==> config.mk <==
export PLATFORM = ihp-sg13g2
export DESIGN_NAME = cordic_coef_gen_flat
export DESIGN_NICKNAME = d
export VERILOG_FILES = /design/src/rtl/cordic_coef_gen_if.sv /design/src/rtl/cordic_coef_gen.sv /design/src/flat_wrapper.sv
export SDC_FILE = /design/constraint.sdc
export NUM_CORES = 1
export LEC_CHECK = 0
export BUFFER_PORTS_ARGS = -buffer_cell sg13g2_buf_2
export CAP_MARGIN = 20
export CORE_UTILIZATION = 45
export CTS_CLUSTER_DIAMETER = 120
export DETAILED_ROUTE_END_ITERATION = 12
export HOLD_SLACK_MARGIN = 0.02
export PLACE_DENSITY = 0.66
export SETUP_SLACK_MARGIN = 0.3
export SYNTH_ARGS = -nofsm -noshare
export SYNTH_HDL_FRONTEND = slang
export SYNTH_SLANG_ARGS = --single-unit
==> constraint.sdc <==
create_clock -name i_clk -period 2.7 [get_ports i_clk]
set_clock_uncertainty 0.1 [all_clocks]
set_input_delay 0.54 -clock i_clk [delete_from_list [all_inputs] [get_ports i_clk]]
set_output_delay 0.54 -clock i_clk [all_outputs]
set_load 0.03 [all_outputs]
==> src/rtl/cordic_coef_gen_if.sv <==
// ----------------------------------------------------------------------------
// cordic_coef_gen_if
// Handshake/bus bundle between the configuration loader (master) and the
// CORDIC coefficient generator (slave).
//   i_start  loader -> gen  start request
//   i_mode   loader -> gen  0 = circular, 1 = hyperbolic
//   i_seed   loader -> gen  first coefficient
//   i_ready  sink   -> gen  downstream accepts current coefficient
//   o_data   gen    -> sink coefficient
//   o_index  gen    -> sink iteration index of o_data
//   o_valid  gen    -> sink o_data/o_index valid
//   o_last   gen    -> sink final coefficient of the run
//   o_busy   gen    -> loader run in progress
//   o_done   gen    -> loader one-cycle completion pulse
// ----------------------------------------------------------------------------
interface cordic_coef_gen_if #(
    parameter int DATA_WIDTH = 18
);
    logic                  i_start;
    logic                  i_mode;
    logic [DATA_WIDTH-1:0] i_seed;
    logic                  i_ready;
    logic [DATA_WIDTH-1:0] o_data;
    logic [5:0]            o_index;
    logic                  o_valid;
    logic                  o_last;
    logic                  o_busy;
    logic                  o_done;

    modport master (
        output i_start, i_mode, i_seed, i_ready,
        input  o_data, o_index, o_valid, o_last, o_busy, o_done
    );

    modport slave (
        input  i_start, i_mode, i_seed, i_ready,
        output o_data, o_index, o_valid, o_last, o_busy, o_done
    );
endinterface

==> src/rtl/cordic_coef_gen.sv <==
// ----------------------------------------------------------------------------
// cordic_coef_gen
// Streams N_PE CORDIC angle coefficients (atan(2^-i) circular, atanh(2^-i)
// hyperbolic with repeats at i=4 and i=13), one per valid/ready transfer.
// Entry 0 is the latched seed; later entries use x -/+ t with t ~= c/3
// (truncated Taylor term) up to TAYLOR_LAST, then the small-angle 2^-i.
//
// Ports:
//   i_clk   clock
//   i_rstn  synchronous active-low reset
//   bus     cordic_coef_gen_if.slave (start/mode/seed/ready in,
//           data/index/valid/last/busy/done out)
//
// Build option: define CORDIC_COEF_ROUND_EN to round-half-up each t-term
// instead of truncating.
// ----------------------------------------------------------------------------
module cordic_coef_gen #(
    parameter int N_PE        = 16,
    parameter int DATA_WIDTH  = 18,
    parameter int FRAC_BITS   = 12,
    parameter int TAYLOR_LAST = 5
) (
    input  logic                  i_clk,
    input  logic                  i_rstn,
    cordic_coef_gen_if.slave      bus
);

    typedef enum logic [1:0] {IDLE, EMIT, DONE} state_t;

    localparam logic [DATA_WIDTH-1:0] UNIT     = {{(DATA_WIDTH-1){1'b0}}, 1'b1};
    localparam logic [DATA_WIDTH-1:0] ONE      = UNIT << FRAC_BITS;
    localparam logic [5:0]            LAST_CNT = 6'(N_PE - 1);
    localparam logic [5:0]            TL       = 6'(TAYLOR_LAST);

    // Coefficient for iteration index i (entries after the seed).
    // Shifts beyond the width naturally yield 0, so no wrap guard is needed.
    function automatic logic [DATA_WIDTH-1:0] coef_f(input logic [5:0] i,
                                                     input logic       hyp);
        logic [DATA_WIDTH-1:0] x, c, t;
        logic [7:0]            sh3;
        x   = ONE >> i;
        sh3 = 8'(i) * 8'd3;
        c   = ONE >> sh3;
`ifdef CORDIC_COEF_ROUND_EN
        t = ((c + (UNIT << 1)) >> 2) + ((c + (UNIT << 3)) >> 4)
          + ((c + (UNIT << 5)) >> 6) + ((c + (UNIT << 7)) >> 8);
`else
        t = (c >> 2) + (c >> 4) + (c >> 6) + (c >> 8);
`endif
        if (i > TL)
            return x;
        else if (hyp)
            return x + t;
        else
            return x - t;
    endfunction

    state_t                state_q;
    logic                  mode_q;
    logic                  rep_q;      // current index already emitted once (hyperbolic repeat)
    logic [5:0]            cnt_q;      // position of the presented entry within the run
    logic [DATA_WIDTH-1:0] o_data_q;
    logic [5:0]            o_index_q;
    logic                  o_valid_q;
    logic                  o_last_q;
    logic                  o_busy_q;
    logic                  o_done_q;

    logic [5:0]            idx_d;
    logic                  rep_d;
    logic [5:0]            cnt_d;
    logic [DATA_WIDTH-1:0] coef_d;

    // Next index: hyperbolic mode revisits 4 and 13 once before moving on.
    always_comb begin
        idx_d = o_index_q + 6'd1;
        rep_d = 1'b0;
        if (mode_q && !rep_q && (o_index_q == 6'd4 || o_index_q == 6'd13)) begin
            idx_d = o_index_q;
            rep_d = 1'b1;
        end
        cnt_d  = cnt_q + 6'd1;
        coef_d = coef_f(idx_d, mode_q);
    end

    always_ff @(posedge i_clk) begin
        if (!i_rstn) begin
            state_q   <= IDLE;
            mode_q    <= 1'b0;
            rep_q     <= 1'b0;
            cnt_q     <= '0;
            o_data_q  <= '0;
            o_index_q <= '0;
            o_valid_q <= 1'b0;
            o_last_q  <= 1'b0;
            o_busy_q  <= 1'b0;
            o_done_q  <= 1'b0;
        end else begin
            case (state_q)
                IDLE: begin
                    o_done_q <= 1'b0;
                    if (bus.i_start) begin
                        mode_q    <= bus.i_mode;
                        rep_q     <= 1'b0;
                        cnt_q     <= '0;
                        o_data_q  <= bus.i_seed;
                        o_index_q <= bus.i_mode ? 6'd1 : 6'd0;
                        o_valid_q <= 1'b1;
                        o_last_q  <= 1'b0;
                        o_busy_q  <= 1'b1;
                        state_q   <= EMIT;
                    end
                end
                EMIT: begin
                    if (o_valid_q && bus.i_ready) begin
                        if (o_last_q) begin
                            o_valid_q <= 1'b0;
                            o_last_q  <= 1'b0;
                            o_busy_q  <= 1'b0;
                            o_done_q  <= 1'b1;
                            state_q   <= DONE;
                        end else begin
                            o_index_q <= idx_d;
                            rep_q     <= rep_d;
                            o_data_q  <= coef_d;
                            cnt_q     <= cnt_d;
                            o_last_q  <= (cnt_d == LAST_CNT);
                        end
                    end
                end
                DONE: begin
                    o_done_q <= 1'b0;
                    state_q  <= IDLE;
                end
                default: state_q <= IDLE;
            endcase
        end
    end

    assign bus.o_data  = o_data_q;
    assign bus.o_index = o_index_q;
    assign bus.o_valid = o_valid_q;
    assign bus.o_last  = o_last_q;
    assign bus.o_busy  = o_busy_q;
    assign bus.o_done  = o_done_q;

endmodule

==> src/flat_wrapper.sv <==
// flat-port wrapper written by rule: the top's interface ports become plain ports
module cordic_coef_gen_flat 
#(
    parameter int N_PE        = 16,
    parameter int DATA_WIDTH  = 18,
    parameter int FRAC_BITS   = 12,
    parameter int TAYLOR_LAST = 5
)
  (i_clk, i_rstn, bus_i_start, bus_i_mode, bus_i_seed, bus_i_ready, bus_o_data, bus_o_index, bus_o_valid, bus_o_last, bus_o_busy, bus_o_done);
  cordic_coef_gen_if #(.DATA_WIDTH(DATA_WIDTH)) bus_i ();
  input  logic i_clk;
  input  logic i_rstn;
  input wire logic [$bits(bus_i.i_start)-1:0] bus_i_start;
  input wire logic [$bits(bus_i.i_mode)-1:0] bus_i_mode;
  input wire logic [$bits(bus_i.i_seed)-1:0] bus_i_seed;
  input wire logic [$bits(bus_i.i_ready)-1:0] bus_i_ready;
  output wire logic [$bits(bus_i.o_data)-1:0] bus_o_data;
  output wire logic [$bits(bus_i.o_index)-1:0] bus_o_index;
  output wire logic [$bits(bus_i.o_valid)-1:0] bus_o_valid;
  output wire logic [$bits(bus_i.o_last)-1:0] bus_o_last;
  output wire logic [$bits(bus_i.o_busy)-1:0] bus_o_busy;
  output wire logic [$bits(bus_i.o_done)-1:0] bus_o_done;
  assign bus_i.i_start = bus_i_start;
  assign bus_i.i_mode = bus_i_mode;
  assign bus_i.i_seed = bus_i_seed;
  assign bus_i.i_ready = bus_i_ready;
  assign bus_o_data = bus_i.o_data;
  assign bus_o_index = bus_i.o_index;
  assign bus_o_valid = bus_i.o_valid;
  assign bus_o_last = bus_i.o_last;
  assign bus_o_busy = bus_i.o_busy;
  assign bus_o_done = bus_i.o_done;
  cordic_coef_gen #(.N_PE(N_PE), .DATA_WIDTH(DATA_WIDTH), .FRAC_BITS(FRAC_BITS), .TAYLOR_LAST(TAYLOR_LAST)) u_core (.i_clk(i_clk), .i_rstn(i_rstn), .bus(bus_i));
endmodule
# ---- After elaboration in Yosys (flattened, before gate mapping)
# Index checks and enable logic that the tools add are counted.
# Widths: inputs -> output; s select.
dict set report word_totals {
  regBits 37
  latchBits 0
  ram_bits 0
  romBits 0
  input_bits 23
  output_inout_bits 28
  wordCells 79
  mem_count 0
}
dict set report op_classes {
  n_addsub 7
  multipliers 1
  div 0
  n_lt_le_gt_ge 1
  n_eq_ne 9
  shift 2
  muxes 35
  bitwise_logic 0
  reduce_logical 15
}
# operator count
set ops {}
lappend ops {{$mux 18} 5}
lappend ops {{$mux 6} 7}
lappend ops {{$pmux 18 s2} 1}
lappend ops {{$pmux 6 s2} 2}
lappend ops {{$add 18x10->18} 1}
lappend ops {{$add 18x12->18} 1}
lappend ops {{$add 18x18->18} 1}
lappend ops {{$shr 13x6->18 const A} 1}
lappend ops {{$shr 13x8->18 const A} 1}
lappend ops {{$sub 18x18->18} 1}
lappend ops {{$add 16x14->17} 1}
lappend ops {{$add 6x1->6 const B} 2}
lappend ops {{$eq 6x4->1 const B} 2}
lappend ops {{$mux 1} 12}
lappend ops {{$reduce_and 3->1} 3}
lappend ops {{$mul 6x2->8 const B} 1}
lappend ops {{$pmux 1 s2} 4}
lappend ops {{$reduce_and 4->1} 2}
lappend ops {{$eq 6x3->1 const B} 1}
lappend ops {{$gt 6x3->1 const B} 1}
lappend ops {{$mux 2} 3}
lappend ops {{$ne 2x1->1 const B} 2}
lappend ops {{$ne 2x2->1 const B} 2}
lappend ops {{$pmux 2 s2} 1}
lappend ops {{other kinds (9)} 12}

# ---- Logic depth before layout (Yosys ltp)
# Gate-level depths: netlist of the first run.
dict set report depth {
  ltp_word 15
  depth_mapped 9
  ltp_nobuf 7
}

# ---- Least setup slack after synthesis of the first run
# OpenSTA, ideal clock, no wires.
dict set report synth_timing {
  kind {in2reg}
  startpoint {input bus_i_ready}
  endpoint {register u_core.o_data_q[4] (netlist: u_core.bus.o_data[4])}
  setup_time_ns 0.127
  arrival_time_ns 1.345
  required_time_ns 2.473
  setup_slack_ns 1.129
  cell_stages 8
  path_buffers 3
  path_cell_list {and2_1 a22oi_1 or2_1 buf_1 buf_2 buf_1 nand3_1 o21ai_1}
}
dict set report synth_via {
  elab_chain_cells 3
}
# item line
set synth_lines {}
lappend synth_lines {{start, declared} flat_wrapper.sv:16} ;# input wire logic [$bits(bus_i.i_ready)-1:0] bus_i_ready;
lappend synth_lines {{$logic_and 1x1->1} cordic_coef_gen.sv:115} ;# if (o_valid_q && bus.i_ready) begin
lappend synth_lines {{$ne 2x1->1 (no line)} --}
lappend synth_lines {{$reduce_and 4->1 (no line)} --}
lappend synth_lines {{end signal, assigned} cordic_coef_gen.sv:106} ;# o_data_q <= bus.i_seed;
lappend synth_lines {{end signal, assigned} cordic_coef_gen.sv:125} ;# o_data_q <= coef_d;
lappend synth_lines {{end, declared} cordic_coef_gen.sv:62} ;# logic [DATA_WIDTH-1:0] o_data_q;
# No other way between the ends.
# A chain may end at the register's enable or synchronous reset.

# ---- Final worst setup path of the first run
dict set report layout_timing {
  startpoint {register u_core.o_index_q[2] (netlist: u_core.bus.o_index[2])}
  endpoint {register u_core.o_data_q[11] (netlist: u_core.bus.o_data[11])}
}
dict set report layout_via {
  elab_chain_cells 15
  word_cells_on_any_way 20
  cone_classes {add/sub (6); mul (1); order compare (1); eq/ne (2); shift (2); mux (6); reduce/logical (2)}
}
# item line
set layout_lines {}
lappend layout_lines {{start, declared} cordic_coef_gen.sv:63} ;# logic [5:0] o_index_q;
lappend layout_lines {{start signal, assigned} cordic_coef_gen.sv:107} ;# o_index_q <= bus.i_mode ? 6'd1 : 6'd0;
lappend layout_lines {{start signal, assigned} cordic_coef_gen.sv:123} ;# o_index_q <= idx_d;
lappend layout_lines {{branches (longest 3 deep; another with $add 6x1->6)} --}
lappend layout_lines {{$mux 6 (*)} cordic_coef_gen.sv:78} ;# if (mode_q && !rep_q && (o_index_q == 6'd4 || o_index_q == 6'd13)) begin
lappend layout_lines {{$mul 6x2->8} cordic_coef_gen.sv:42} ;# sh3 = 8'(i) * 8'd3;
lappend layout_lines {{$shr 13x8->18} cordic_coef_gen.sv:43} ;# c = ONE >> sh3;
lappend layout_lines {{$add 16x14->17} cordic_coef_gen.sv:48} ;# t = (c >> 2) + (c >> 4) + (c >> 6) + (c >> 8);
lappend layout_lines {{$add 18x12->18} cordic_coef_gen.sv:48}
lappend layout_lines {{$add 18x10->18} cordic_coef_gen.sv:48}
lappend layout_lines {{$sub 18x18->18 or $add 18x18->18 (tied branches)} {cordic_coef_gen.sv:55, cordic_coef_gen.sv:53}}
lappend layout_lines {{$mux 18} cordic_coef_gen.sv:52} ;# else if (hyp)
lappend layout_lines {{$mux 18 (*)} cordic_coef_gen.sv:50} ;# if (i > TL)
lappend layout_lines {{$mux 18 (*)} cordic_coef_gen.sv:116} ;# if (o_last_q) begin
lappend layout_lines {{$mux 18 (*)} cordic_coef_gen.sv:115}
lappend layout_lines {{$pmux 18 s2 (*)} cordic_coef_gen.sv:99} ;# case (state_q)
# Mark *: on every way between the ends. The select of a mux whose other input is x is not followed.

==> flow_metrics.env, run 1 <==
export IMPL_clockBufferDepth=2
export IMPL_slew_violations=0
export IMPL_cts_buffers=9
export IMPL_hold_depth=2
export IMPL_syn_cell_area_um2=4510
export IMPL_tns_ns=0
export IMPL_ir_drop_uv=1870
export IMPL_syn_inst=331
export IMPL_drv_cap=0
export IMPL_track_usage_pct=7.88
export IMPL_crit_reg2reg_launch="u_core.bus.o_index[2]"
export IMPL_hold_slack_ns=0.194
export IMPL_fin_nets=456
export IMPL_synth_seq_cells=37
export IMPL_dr_pass1_iters=4
export IMPL_ff2ff_path_depth=9
export IMPL_num_vias=2577
export IMPL_die_w_um=135
export IMPL_cts_resized_gates=0
export IMPL_ys_types=32
export IMPL_ioPinCount=51
export IMPL_grt_pass1_wl_um=16300
export IMPL_synth_top_cells_by_count="45 x o21ai_1, 37 x dfrbpq_1, 37 x nor2_1"
export IMPL_yosys_most_used_dff="dfrbpq_1"
export IMPL_holdCritStartpoint="u_core.bus.o_data[11]"
export IMPL_holdBufCountCts=0
export IMPL_grt_ovfl_total=0
export IMPL_drc=0
export IMPL_antennaDiodeCount=0
export IMPL_antenna_found_initial=0
export IMPL_ys_warnings_count=1
export IMPL_drive_gt1_share_pct=14.7
export IMPL_grt_max_degree=9
export IMPL_multi_input_area_um2=2350
export IMPL_cts_root_buf="buf_4"
export IMPL_seqCellArea_um2=1810
export IMPL_fill_cells=608
export IMPL_cts_sinks=37
export IMPL_min_to="u_core.bus.o_data[11]"
export IMPL_die_y_um=135
export IMPL_timing_reg2reg_setup_slack_ns=0.94
export IMPL_syn_to_final_growth_pct=18.5
export IMPL_fmax_mhz=567
export IMPL_synth_area_per_cell_um2=13.6
export IMPL_ant_nets=0
export IMPL_synth_top_area_cell="dfrbpq_1"
export IMPL_min_period_ns=1.76
export IMPL_drt_iter0_markers=211
export IMPL_routabilityCongestion=0.500
export IMPL_status="finished clean"
export IMPL_min_period_over_period_pct=65.3
export IMPL_postCtsSetupRepairBufs=0
export IMPL_drv_fanout=0
export IMPL_core_area_um2=9810
export IMPL_rr_endpoint="u_core.bus.o_data[11]"
export IMPL_clk_pin_slew_ns=0.05
export IMPL_leakagePower_nw=292
export IMPL_finalHoldViolCount=0
export IMPL_synthTopCellsByArea="dfrbpq_1 40%, o21ai_1 9.0%, a21oi_1 6.6%"
export IMPL_taps=0
export IMPL_htree_num_levels=3
export IMPL_insertion_delay_ns=0.23
export IMPL_setup_violations_final=0
export IMPL_crit_path_end_kind="flip-flop"
export IMPL_synth_top_cell_area_share_pct=40.2
export IMPL_port_buffers=50
export IMPL_dp_hpwl_um=7950
export IMPL_max_slew_margin_pct=78.2
export IMPL_hold_path_class="reg -> reg"
export IMPL_p_per_area_nw_per_um2=231
export IMPL_rsz0062_at_grt="false"
export IMPL_worst_pin_slew_ns=0.546
export IMPL_ys_seq_area_share_pct=40.2
export IMPL_rows=26
export IMPL_tritoncts="built"
export IMPL_critPathArrivalTime_ns=1.76
export IMPL_yosysMostFrequentCell="o21ai_1"
export IMPL_timing_critical_path_from_type="flip-flop"
export IMPL_crit_fanout=8
export IMPL_wl_per_cell_um=23.3
export IMPL_grt_pass1_vias=2641
export IMPL_worstSetupPathType="reg -> reg"
export IMPL_vias_per_cell=5.94
export IMPL_cp_required_ns=2.69
export IMPL_dieArea_um2=18300
export IMPL_start_util_pct=46.0
export IMPL_drt_wl_total_um=10100
how the worst max path moves through the flow:
| stage | start | to | cells past startpoint |
|---|---|---|---|
| floorplan | bus_i_ready | u_core.bus.o_data[4] | 8 |
| global placement | bus_i_ready | u_core.bus.o_index[0] | 8 |
| detailed placement | bus_i_ready | u_core.bus.o_index[0] | 8 |
| CTS | u_core.bus.o_index[2] | u_core.bus.o_data[11] | 9 |
| global route | u_core.bus.o_index[3] | u_core.bus.o_data[12] | 8 |
| finish | u_core.bus.o_index[2] | u_core.bus.o_data[11] | 9 |
flip-flops by register name (all words and copies together), names as in the netlist:
name                cells
u_core.cnt_q            6
u_core.state_q          2
u_core.bus.o_done       1
u_core.bus.o_index      6
u_core.rep_q            1
u_core.mode_q           1
u_core.bus.o_data      18
u_core.bus.o_last       1
u_core.bus.o_valid      1
stage by stage:
stage                     power (mW)  cells  setup WS [ns]  util [%]  cell area, um^2
after detailed placement       0.982    422          0.799      53.0             5200
final                           1.23    434          0.937      54.5             5350
after global routing            1.29    434          0.734      54.5             5350
after CTS                       1.24    434          0.967      54.5             5350
after global placement         0.980    422          0.853      53.0             5200
after floorplan                0.921    367           1.13         -             4770
per-layer routing:
layer,wire length (um),track usage [%]
Metal5,19,0
Metal4,563,0.181
Metal3,4280,12.0
Metal2,5260,20.4
area by class of cell:
| class | instances | area share, % |
|---|---|---|
| clock buffer | 9 | 2.44 |
| clock inverter | 3 | 0.305 |
| inverter | 17 | 1.73 |
| multi-input combinational | 250 | 43.9 |
| sequential | 37 | 33.9 |
| tie | 37 | 5.02 |
| timing repair buffer | 81 | 12.7 |
layout by cell type (no fill, tap or decap), types with 8 or more instances in the layout:
cell      count
a21oi_1      33
a221oi_1      8
a22oi_1      20
and2_1       12
buf_1        31
buf_2        50
buf_4         9
dfrbpq_1     37
inv_1        20
nand2_1      24
nand4_1      10
nor2_1       37
nor2b_1      10
nor3_1       13
o21ai_1      45
tiehi        37
report_power, final:
group	internal, mW	switching (mW)
clock network	0.126	0.135
logic	0.0655	0.123
registers	0.773	0.0115
cells by family after synthesis:
family,Yosys count,share of synthesized area (%)
AO/OA/AOI/OAI,108,23.7
XOR/XNOR,3,0.965
buffers and inverters,43,7.60
flip-flops,37,40.2
multiplexers,1,0.402
other,1,0.161
AND/OR/NAND/NOR,138,27.0
critical path, cell delays in order, from the launching register on:
cell and delay, ns:
dfrbpq_1 0.19, buf_1 0.17, buf_1 0.18, inv_1 0.15, nor4_2 0.17, and2_1 0.21, a22oi_1 0.13, o21ai_1 0.16
nand2b_1 0.09, o21ai_1 0.09
Power figures use the tool's default switching activity.
==> run 2: changes to the inputs <==
--- a/config.mk
+++ b/config.mk
@@ -11,7 +11,7 @@
 export CTS_CLUSTER_DIAMETER = 120
 export DETAILED_ROUTE_END_ITERATION = 12
 export HOLD_SLACK_MARGIN = 0.02
-export PLACE_DENSITY = 0.66
+export PLACE_DENSITY = 0.69
 export SETUP_SLACK_MARGIN = 0.3
 export SYNTH_ARGS = -nofsm -noshare
 export SYNTH_HDL_FRONTEND = slang
==> constraint.sdc (replaced) <==
create_clock -name i_clk -period 1.58 [get_ports i_clk]
set_clock_uncertainty 0.1 [all_clocks]
set_input_delay 0.316 -clock i_clk [delete_from_list [all_inputs] [get_ports i_clk]]
set_output_delay 0.316 -clock i_clk [all_outputs]
set_load 0.03 [all_outputs]
==> run 2 against run 1 <==
Against the previous run:
- core utilization grew 6.5 points
- combinational power grew 93%
- first-iteration DRC count grew 43%
- register-to-register slack lost 0.83 ns
- maximum frequency grew 19%
- count of clock-buffer cells in the layout grew 4
- flip-flop and latch count is the same
==> flow_metrics.env, run 2 (synthesized netlist as in run 1, its figures left out) <==
export IMPL_status="finished clean"
export IMPL_metal2Wirelength_um=5890
export IMPL_min_period_over_period_pct=93.4
export IMPL_clockBufferDepth=2
export IMPL_worstSetupPathType="reg -> reg"
export IMPL_rows=26
export IMPL_drive_gt1_share_pct=23.3
export IMPL_largest_reg_flops=18
export IMPL_htree_num_levels=3
export IMPL_routabilityCongestion=0.498
export IMPL_dp_hpwl_um=8360
export IMPL_ioPinCount=51
export IMPL_path_cells="buf_1, nand4_1, buf_1, o21ai_1, a22oi_1, or3_1, a21oi_2, o21ai_1, a21oi_1"
export IMPL_setup_violations_final=0
export IMPL_most_common_layout_cells="70 x buf_1, 65 x buf_2, 45 x o21ai_1"
export IMPL_track_usage_pct=8.39
export IMPL_die_y_um=135
export IMPL_crit_fanout=5
export IMPL_fmax_mhz=678
export IMPL_multi_input_area_um2=2420
export IMPL_critPathArrivalTime_ns=1.47
export IMPL_core_area_um2=9810
export IMPL_drv_fanout=0
export IMPL_cts_root_buf="buf_4"
export IMPL_worst_pin_slew_ns=0.308
export IMPL_stdcell_area_um2=5980
export IMPL_ant_nets=0
export IMPL_finalHoldViolCount=0
export IMPL_p_per_area_nw_per_um2=366
export IMPL_fill_cells=572
export IMPL_grt_max_degree=9
export IMPL_seqCellArea_um2=1830
export IMPL_antenna_found_initial=0
export IMPL_dr_pass1_iters=5
export IMPL_max_stage_delay_ns=0.22
export IMPL_insertion_delay_ns=0.23
export IMPL_tns_ns=0
export IMPL_drt_wl_total_um=11300
export IMPL_min_period_ns=1.48
export IMPL_crit_path_end_kind="flip-flop"
export IMPL_slowest_stage="dfrbpq_2"
export IMPL_rsz0062_at_grt="true"
export IMPL_crit_family="compound AO/OA/AOI/OAI gates"
export IMPL_clk_pin_slew_ns=0.04
export IMPL_max_slew_margin_pct=87.7
export IMPL_start_util_pct=46.0
export IMPL_leakagePower_nw=263
export IMPL_taps=0
export IMPL_antennaDiodeCount=0
export IMPL_cts_sinks=37
export IMPL_ir_drop_uv=3880
export IMPL_cts_buffers=9
export IMPL_die_w_um=135
export IMPL_fin_nets=512
export IMPL_vias_per_cell=5.97
export IMPL_hold_path_class="in -> reg"
export IMPL_wl_per_cell_um=22.9
export IMPL_top_layer="Metal4"
export IMPL_worst_path_buf_inv=2
export IMPL_timing_critical_path_from_type="flip-flop"
export IMPL_drt_iter0_markers=301
export IMPL_dieArea_um2=18300
export IMPL_slew_violations=0
export IMPL_drc=0
export IMPL_syn_to_final_growth_pct=32.6
export IMPL_routed_wl_metal3_um=4610
export IMPL_grt_pass1_vias=2738
export IMPL_dr_wl_metal4_um=828
export IMPL_grt_ovfl_total=0
export IMPL_tritoncts="built"
export IMPL_num_vias=2947
export IMPL_drv_cap=0
export IMPL_port_buffers=50
export IMPL_cp_required_ns=1.57
export IMPL_grt_pass1_wl_um=17100
export IMPL_postLayoutCoreUtil_pct=61.0
export IMPL_final_common_cell="buf_1"
export IMPL_place_area_um2=5370
-- run 2: layer usage --
layer | track usage (%) | vias to the layer above
Metal5 | 0 | -
Metal4 | 0.129 | 0
Metal3 | 12.1 | 161
Metal2 | 22.7 | 1304
Metal1 | - | 1482
-- run 2: stage by stage --
stage / worst slack, ns / total power [mW] / std cells / hold WS [ns]
after floorplan: 0.179 / 1.58 / 367 / 0.193
after global placement: 0.108 / 1.68 / 442 / 0.178
after detailed placement: 0.116 / 1.69 / 442 / 0.182
after CTS: 0.202 / 2.19 / 478 / 0.153
after global routing: 0.0426 / 2.29 / 494 / 0.152
final: 0.104 / 2.19 / 494 / 0.170
-- run 2: cell type report --
type	count	area share (%)
Inverter	17	1.61
Sequential cell	37	30.6
Timing Repair Buffer	137	19.9
Clock inverter	3	0.273
Clock buffer	13	2.67
Multi-Input combinational cell	250	40.4
Tie cell	37	4.49
-- run 2: tightest hold or removal path: cells and delay by family --
kind / cells / cell delay (ns)
AO/OA/AOI/OAI: 1 / 0.05
buffers and inverters: 1 / 0.06
AND/OR/NAND/NOR: 1 / 0.03
-- run 2: path summary, 6_finish.rpt --
kind	slack, ns	to	depth (start not counted)	from
setup / recovery	0.10	u_core.bus.o_data[3]	9	u_core.bus.o_index[2]
hold / removal	0.17	u_core.mode_q	3	bus_i_mode
setup reg to reg	0.10	u_core.bus.o_data[3]	9	u_core.bus.o_index[2]
hold reg to reg	0.20	u_core.bus.o_data[4]	2	u_core.bus.o_data[4]
-- run 2: where the power goes --
part	switching, mW	total (mW)	internal [mW]
sequential	0.0198	1.34	1.32
clock	0.239	0.483	0.243
combinational	0.227	0.363	0.136
total	0.486	2.19	1.70
-- run 2: repair_timing --
item                                    4_1_cts  5_1_grt
hold buffers                                  0        0
hold endpoints to repair                      0        0
pin swaps                                    19       27
resized for setup                            21       25
setup buffers                                20       16
endpoints found under the setup margin       16       25
==> run 3: changes to the inputs <==
--- a/config.mk
+++ b/config.mk
@@ -11,8 +11,9 @@
 export CTS_CLUSTER_DIAMETER = 120
 export DETAILED_ROUTE_END_ITERATION = 12
 export HOLD_SLACK_MARGIN = 0.02
-export PLACE_DENSITY = 0.69
+export PLACE_DENSITY = 0.66
 export SETUP_SLACK_MARGIN = 0.3
 export SYNTH_ARGS = -nofsm -noshare
 export SYNTH_HDL_FRONTEND = slang
 export SYNTH_SLANG_ARGS = --single-unit
+export TNS_END_PERCENT = 30
==> constraint.sdc (replaced) <==
create_clock -name i_clk -period 1.5 [get_ports i_clk]
set_clock_uncertainty 0.1 [all_clocks]
set_input_delay 0.3 -clock i_clk [delete_from_list [all_inputs] [get_ports i_clk]]
set_output_delay 0.3 -clock i_clk [all_outputs]
set_load 0.03 [all_outputs]
==> run 3 against run 2 <==
Against the previous run:
- combinational power is 6.3% higher
- via count shrank 0.17%
- routed wire length fell by 0.91%
- highest routed layer is now Metal5
- register-to-register slack worse by 0.09 ns
- first-iteration DRC count shrank 1.7%
- design area about the same
==> flow_metrics.env, run 3 (synthesized netlist as in run 1, its figures left out) <==
export IMPL_status="finished clean"
export IMPL_dr_pass1_iters=4
export IMPL_fin_nets=512
export IMPL_routabilityCongestion=0.508
export IMPL_grt_pass1_vias=2917
export IMPL_grt_pass1_wl_um=17900
export IMPL_insertion_delay_ns=0.23
export IMPL_taps=0
export IMPL_clockBufferDepth=2
export IMPL_largest_reg_flops=18
export IMPL_p_per_area_nw_per_um2=387
export IMPL_most_common_layout_cells="70 x buf_1, 65 x buf_2, 45 x o21ai_1"
export IMPL_leakagePower_nw=262
export IMPL_vias_per_cell=5.96
export IMPL_grt_ovfl_total=0
export IMPL_drv_cap=0
export IMPL_crit_start="u_core.bus.o_index[1]"
export IMPL_stdcell_area_um2=5980
export IMPL_worst_pin_slew_ns=0.360
export IMPL_finalHoldViolCount=0
export IMPL_critPathArrivalTime_ns=1.47
export IMPL_antennaDiodeCount=0
export IMPL_start_util_pct=46.0
export IMPL_core_area_um2=9810
export IMPL_dpl_cell_count=445
export IMPL_setup_violations_final=0
export IMPL_dp_hpwl_um=8450
export IMPL_ir_drop_uv=7970
export IMPL_clk_pin_slew_ns=0.05
export IMPL_dieArea_um2=18300
export IMPL_final_common_cell="buf_1"
export IMPL_slew_violations=0
export IMPL_holdCritStartpoint="i_rstn"
export IMPL_cp_required_ns=1.49
export IMPL_tns_ns=0
export IMPL_drt_wl_total_um=11200
export IMPL_tritoncts="built"
export IMPL_syn_to_final_growth_pct=32.5
export IMPL_wl_per_cell_um=22.7
export IMPL_die_y_um=135
export IMPL_ant_nets=0
export IMPL_crit_fanout=4
export IMPL_cts_sinks=37
export IMPL_crit_reg2reg_launch="u_core.bus.o_index[1]"
export IMPL_num_vias=2942
export IMPL_min_period_over_period_pct=98.9
export IMPL_antenna_found_initial=0
export IMPL_port_buffers=50
export IMPL_postLayoutCoreUtil_pct=60.9
export IMPL_htree_num_levels=3
export IMPL_cts_buffers=9
export IMPL_crit_path_end_kind="flip-flop"
export IMPL_drt_iter0_markers=296
export IMPL_holdBufCountCts=0
export IMPL_drv_fanout=0
export IMPL_cts_root_buf="buf_4"
export IMPL_timing_critical_path_from_type="flip-flop"
export IMPL_worstSetupPathType="reg -> reg"
export IMPL_instances_no_fill=494
export IMPL_drive_gt1_share_pct=21.9
export IMPL_die_w_um=135
export IMPL_max_slew_margin_pct=85.6
export IMPL_ioPinCount=51
export IMPL_grt_max_degree=9
export IMPL_drc=0
export IMPL_hold_path_class="in -> reg"
export IMPL_track_usage_pct=8.77
export IMPL_min_period_ns=1.48
export IMPL_rsz0062_at_grt="true"
export IMPL_design_power_total_mw=2.32
export IMPL_place_area_um2=5400
export IMPL_fmax_mhz=674
export IMPL_rows=26
## run 3: worst max-delay path: stages, from the launching register on
cell,delay [ns]
dfrbpq_2,0.20
nand3b_1,0.16
nor4_2,0.18
buf_1,0.10
buf_2,0.07
buf_2,0.07
buf_2,0.06
buf_2,0.07
buf_8,0.07
nand2_2,0.04
a22oi_1,0.10
a221oi_1,0.11
## run 3: cell type report
cell class	count	area (um^2)
flip-flops and latches	37	1830
tie cells	37	269
inverters	17	96.2
clock buffers	13	160
repair buffers	137	1190
fillers	572	3830
clock inverters	3	16.3
multi-input cells	250	2420
## run 3: final timing paths
check	to	slack, ns	cells past startpoint
max reg2reg	u_core.bus.o_index[0]	0.02	11
max	u_core.bus.o_index[0]	0.02	11
min	u_core.bus.o_index[2]	0.14	2
min reg2reg	u_core.bus.o_data[4]	0.20	2
## run 3: what timing repair did
action                     4_1_cts  5_1_grt
pin swaps                       21       15
gates resized for setup         19       20
setup buffers                   27        6
setup endpoints to repair       29       33
## run 3: where the power goes
group	switching (mW)	internal, mW
Combinational	0.242	0.144
Sequential	0.0195	1.39
Clock	0.262	0.256
Total	0.523	1.79
## run 3: stage by stage
| step | hold slack, ns | worst slack [ns] |
|---|---|---|
| final | 0.144 | 0.0162 |
| after global routing | 0.119 | -0.0588 |
| after CTS | 0.133 | 0.119 |
| after detailed placement | 0.185 | 0.00154 |
| after global placement | 0.180 | 0.0553 |
| after floorplan | 0.193 | 0.0992 |
## run 3: per-layer routing
metal,global-route usage [%],part of all wire (%),wire (um),vias up
Metal1,-,-,-,1478
Metal2,23.1,51,5760,1324
Metal3,13.1,42,4690,136
Metal4,0.0517,6.6,736,4
Metal5,0,0.26,29,-
